<file path="config.mk">
export PLATFORM = asap7
export DESIGN_NAME = video_timing_gen
export DESIGN_NICKNAME = d
export VERILOG_FILES = /design/src/rtl/video_timing_gen.sv
export SDC_FILE = /design/constraint.sdc
export NUM_CORES = 1
export LEC_CHECK = 0
export BUFFER_PORTS_ARGS = -buffer_cell BUFx2_ASAP7_75t_R
export CAP_MARGIN = 20
export CORE_MARGIN = 2
export CORE_UTILIZATION = 47
export CORNER = BC
export CTS_CLUSTER_SIZE = 8
export DETAILED_ROUTE_END_ITERATION = 10
export PLACE_DENSITY = 0.78
export SYNTH_ARGS = -nofsm -noshare
export SYNTH_HDL_FRONTEND = slang
export SYNTH_SLANG_ARGS = --single-unit
</file>
<file path="constraint.sdc">
# times in ps, capacitances in fF
create_clock -name clk -period 1210 [get_ports clk]
set_input_delay 60.5 -clock clk [delete_from_list [all_inputs] [get_ports clk]]
set_output_delay 60.5 -clock clk [all_outputs]
set_load 2 [all_outputs]
</file>
<file path="src/rtl/video_timing_gen.sv">
// video_timing_gen: programmable vs/hs/de timing and test-pattern source.
// Define VTG_CRC_EN to add a per-frame CRC-16-CCITT of the active pixels on o_crc.
module video_timing_gen #(
    parameter int H_WIDTH    = 12,
    parameter int V_WIDTH    = 12,
    parameter int DATA_WIDTH = 8,
    parameter int NUM_CH     = 3
) (
    input  logic                         clk,
    input  logic                         rst,
    input  logic                         i_start,
    input  logic                         i_stop,
    input  logic                         i_continuous,
    input  logic [H_WIDTH-1:0]           i_hsy,
    input  logic [H_WIDTH-1:0]           i_hbp,
    input  logic [H_WIDTH-1:0]           i_hact,
    input  logic [H_WIDTH-1:0]           i_hfp,
    input  logic [V_WIDTH-1:0]           i_vsy,
    input  logic [V_WIDTH-1:0]           i_vbp,
    input  logic [V_WIDTH-1:0]           i_vact,
    input  logic [V_WIDTH-1:0]           i_vfp,
    input  logic [1:0]                   i_pattern,
    input  logic [NUM_CH*DATA_WIDTH-1:0] i_solid,
    output logic                         o_vs,
    output logic                         o_hs,
    output logic                         o_de,
    output logic [NUM_CH*DATA_WIDTH-1:0] o_data,
    output logic                         o_busy,
    output logic                         o_frame_done,
    output logic [15:0]                  o_crc
);
    localparam int HC = H_WIDTH + 2;
    localparam int VC = V_WIDTH + 2;
    localparam int PW = NUM_CH * DATA_WIDTH;

    typedef enum logic {IDLE, RUN} state_t;

    state_t                state_q, state_d;
    logic [H_WIDTH-1:0]    hsy_q, hbp_q, hact_q, hfp_q;
    logic [V_WIDTH-1:0]    vsy_q, vbp_q, vact_q, vfp_q;
    logic [1:0]            pat_q;
    logic [PW-1:0]         solid_q;
    logic [HC-1:0]         h_q, h_d, h_a0, h_a1, h_tot;
    logic [VC-1:0]         v_q, v_d, v_a0, v_a1, v_tot;
    logic                  vs_q, hs_q, de_q, busy_q, done_q;
    logic [PW-1:0]         data_q, pix;
    logic [DATA_WIDTH-1:0] x, y;
    logic                  run, h_last, f_end, start, again, latch, de_d;

    assign h_a0  = HC'(hsy_q) + HC'(hbp_q);
    assign h_a1  = h_a0 + HC'(hact_q);
    assign h_tot = h_a1 + HC'(hfp_q);
    assign v_a0  = VC'(vsy_q) + VC'(vbp_q);
    assign v_a1  = v_a0 + VC'(vact_q);
    assign v_tot = v_a1 + VC'(vfp_q);

    assign run    = state_q == RUN;
    assign h_last = h_q == h_tot - HC'(1);
    assign f_end  = run && h_last && v_q == v_tot - VC'(1);
    // outputs lag the counters by one cycle, so done_q marks the visible frame-end cycle
    assign start  = !run && i_start && !done_q;
    assign again  = f_end && i_continuous && !i_stop;
    assign latch  = start || again;

    assign state_d = latch ? RUN : f_end ? IDLE : state_q;
    assign h_d     = (!run || h_last) ? '0 : h_q + HC'(1);
    assign v_d     = (!run || f_end) ? '0 : h_last ? v_q + VC'(1) : v_q;

    assign de_d = run && h_q >= h_a0 && h_q < h_a1 && v_q >= v_a0 && v_q < v_a1;
    assign x    = DATA_WIDTH'(h_q - h_a0);
    assign y    = DATA_WIDTH'(v_q - v_a0);
    assign pix  = pat_q == 2'd0 ? solid_q :
                  pat_q == 2'd1 ? {NUM_CH{x}} :
                  pat_q == 2'd2 ? {NUM_CH{y}} : {PW{x[3] ^ y[3]}};

    always_ff @(posedge clk or posedge rst) begin
        if (rst) begin
            state_q <= IDLE;
            h_q     <= '0;
            v_q     <= '0;
            hsy_q   <= '0;
            hbp_q   <= '0;
            hact_q  <= '0;
            hfp_q   <= '0;
            vsy_q   <= '0;
            vbp_q   <= '0;
            vact_q  <= '0;
            vfp_q   <= '0;
            pat_q   <= '0;
            solid_q <= '0;
            vs_q    <= 1'b0;
            hs_q    <= 1'b0;
            de_q    <= 1'b0;
            busy_q  <= 1'b0;
            done_q  <= 1'b0;
            data_q  <= '0;
        end else begin
            state_q <= state_d;
            h_q     <= h_d;
            v_q     <= v_d;
            if (latch) begin
                hsy_q   <= i_hsy;
                hbp_q   <= i_hbp;
                hact_q  <= i_hact;
                hfp_q   <= i_hfp;
                vsy_q   <= i_vsy;
                vbp_q   <= i_vbp;
                vact_q  <= i_vact;
                vfp_q   <= i_vfp;
                pat_q   <= i_pattern;
                solid_q <= i_solid;
            end
            busy_q <= run;
            vs_q   <= run && v_q < VC'(vsy_q);
            hs_q   <= run && h_q < HC'(hsy_q);
            de_q   <= de_d;
            data_q <= de_d ? pix : '0;
            done_q <= f_end;
        end
    end

    assign o_vs         = vs_q;
    assign o_hs         = hs_q;
    assign o_de         = de_q;
    assign o_data       = data_q;
    assign o_busy       = busy_q;
    assign o_frame_done = done_q;

`ifdef VTG_CRC_EN
    logic [15:0] acc_q, acc_nx, crc_q;

    function automatic logic [15:0] crc_step(input logic [15:0] c, input logic [PW-1:0] d);
        logic [15:0] r;
        r = c;
        for (int i = PW - 1; i >= 0; i--)
            r = {r[14:0], 1'b0} ^ ((r[15] ^ d[i]) ? 16'h1021 : 16'h0000);
        return r;
    endfunction

    assign acc_nx = de_q ? crc_step(acc_q, data_q) : acc_q;

    always_ff @(posedge clk or posedge rst) begin
        if (rst) begin
            acc_q <= 16'hFFFF;
            crc_q <= '0;
        end else begin
            acc_q <= done_q ? 16'hFFFF : acc_nx;
            if (done_q) crc_q <= acc_nx;
        end
    end

    assign o_crc = crc_q;
`else
    assign o_crc = '0;
`endif
endmodule

</file>
==> impl_metrics.tcl <==
set metrics [dict create \
    row_count 81 \
    cp_max_fo 129 \
    wire_per_inst_um 2.25 \
    ys_warn_count 1 \
    cp.arrival_ps 891 \
    grt_pass1_wl_um 7480 \
    gp_congestion 0.581 \
    grt_start_max_net_pins 130 \
    synthArstFlopShare 1.00 \
    grt_pass1_vias 14500 \
    n_fill_cell 2435 \
    failed_checks "max-slew violations" \
    syn_to_final_growth_pct 10.7 \
    initialDrtViolationCount 403 \
    die_y_um 26.1 \
    drt-total-wl_um 4770 \
    slew_headroom -0.432 \
    highest_layer "M5" \
    die_area_um2 680 \
    drive_gt1_frac 0.378 \
    timing.fmax_mhz 1190 \
    hold_class "in -> reg" \
    start_kind "flop" \
    port_buffers 155 \
    cts.sink_count 180 \
    hold_viol 0 \
    remaining_drc_errors 0 \
    cp.required_ps 1264 \
    mostFrequentLayoutCells "DFFASRHQNx1 (180), TIEHIx1 (180), AO21x1 (171)" \
    yosysSeqAreaShare 0.298 \
    cts_buffers 17 \
    clock-skew-final_ps 7.39 \
    clk_pin_slew_ps 13 \
    start_util 0.477 \
    cts_tree "done" \
    n_antenna_cell 0 \
    ioPinCount 172 \
    wl_m2_um 1840 \
    via_count 15800 \
    clock_latency_ps 65 \
    crit_type "reg -> reg" \
    wl_m3_um 2320 \
    ctsResizeCount 0 \
    synth-seq-cells 180 \
    post-route-period-util 0.692 \
    die_w_um 26.1 \
    hpwl_um 3790 \
    overflow 0 \
    cts_max_path_buffers 2 \
    status "complete, but fails checks" \
    viasPerCell 7.46 \
    wl_m4_um 415 \
    synth_cell_types 49 \
    cts.htree.levels 4 \
    slew_viol_final 68 \
    setup_tns_ps 0 \
    worstSetupEndpointType "flop" \
    synthesis.instances 1682 \
    grt_usage 0.0844 \
    core_region_area_um2 481 \
    rsz0062_at_grt "no" \
    fin_crit_ps 837 \
    tightest_slew_ps 458 \
    post_synth.cell_area_avg_um2 0.136 \
    drv_cap 0 \
    synth_ff_type "DFFASRHQNx1" \
    synth_area_um2 229 \
    fin_nets 2097 \
    antenna_left 0 \
    setup_violations 0 \
    cts-root-buf "BUFx8" \
    drtPass1Iterations 4 \
]
[sequential cells by signal (all words and copies together), names as in the netlist, 12 cells and up]
signal and cells:
h_q 14, hact_q 12, hbp_q 12, hfp_q 12, hsy_q 12, o_data 24, solid_q 24, v_q 14
vact_q 12, vbp_q 12, vfp_q 12, vsy_q 12
[path summary, 6_finish.rpt]
| kind | depth (start not counted) | slack (ps) | start | to |
|---|---|---|---|---|
| max | 25 | 373 | vsy_q[0] | vfp_q[9] |
| min | 2 | 8 | i_hbp[2] | hbp_q[2] |
| max reg2reg | 25 | 373 | vsy_q[0] | vfp_q[9] |
| min reg2reg | 2 | 53 | vact_q[1] | vact_q[1] |
| max in group asynchronous | 3 | 977 | rst | v_q[13] |
| min in group asynchronous | 2 | 11 | rst | o_data[4] |
[cells by family after synthesis]
| group | count (synthesis) | share of synthesized area |
|---|---|---|
| and+or+nand+nor | 517 | 0.207 |
| DFF | 180 | 0.298 |
| AOI/OAI and AO/OA | 425 | 0.217 |
| adders and majority gates | 103 | 0.0657 |
| other | 2 | 0.000382 |
| buffers and inverters | 247 | 0.0654 |
| xor gates and xnor gates | 208 | 0.146 |
[cell type report]
cell class	count	area (um^2)	share of cell area
Multi-Input combinational cell	1253	146	0.575
Clock buffer	19	5.61	0.0221
Inverter	130	5.73	0.0226
Tap cell	162	4.72	0.0186
Clock inverter	11	2.17	0.00857
Tie cell	196	8.57	0.0338
Timing Repair Buffer	171	12.8	0.0503
Sequential cell	180	68.2	0.269
[metrics by stage]
stage / util / instance area, um^2 / hold slack, ps / std cells / setup WS [ps]
floorplan: - / 238 / 50.5 / 1876 / 511
CTS: 0.528 / 254 / 0.597 / 2122 / 403
global route: 0.528 / 254 / 4.24 / 2122 / 352
finish: 0.528 / 254 / 8.11 / 2122 / 373
detailed placement: 0.510 / 245 / 53.0 / 2080 / 412
global placement: 0.509 / 245 / 53.5 / 2079 / 423
[metal layers]
layer,up-vias,GRT usage
M7,-,0
M2,8845,0.196
M1,6072,-
M3,785,0.167
M6,0,0
M4,121,0.0245
M5,0,0.0259
[repair_timing]
action / CTS / global route
hold endpoints to repair: 12 / 0
hold buffers: 12 / 0
endpoints found under the setup margin: 0 / 0
setup buffers: 0 / 0
[critical path, cell delays in order, from the launching register on]
cell	delay, ps
DFFASRHQNx1	53
OR2x2	23
INVx1	8
FAx1	67
INVx1	24
FAx1	23
FAx1	40
INVx1	25
FAx1	70
XNOR2x2	37
OA21x2	18
OA31x2	23
AOI22x1	11
MAJx2	21
AO33x2	34
MAJx2	21
AO21x1	19
AO221x1	24
NAND3x1	19
XNOR2x2	32
NOR3x1	12
AND5x1	36
AO31x2	20
BUFx6f	27
NOR2x1	23
AO21x1	21
[cell usage after synthesis (all sizes together), types with 10 or more instances]
cell type	count	area share
DFFASRHQN	180	0.30
AO21	172	0.066
XNOR2	168	0.12
NOR2	167	0.064
INV	130	0.025
BUF	117	0.041
MAJ	82	0.047
AND2	76	0.029
NAND2	71	0.027
OA211	57	0.029
AND3	41	0.016
OR3	40	0.015
XOR2	40	0.028
OA21	39	0.017
OR2	35	0.013
OAI21	31	0.016
OR4	31	0.014
AND4	23	0.010
FA	21	0.019
AOI21	20	0.010
AO221	14	0.0089
OAI22	14	0.0089
OR5	13	0.0066
AO31	10	0.010
AOI211	10	0.0076
OA22	10	0.0064
Power is not shown: default switching activity piles up to over one toggle a cycle in this logic, so the estimate is an artifact.
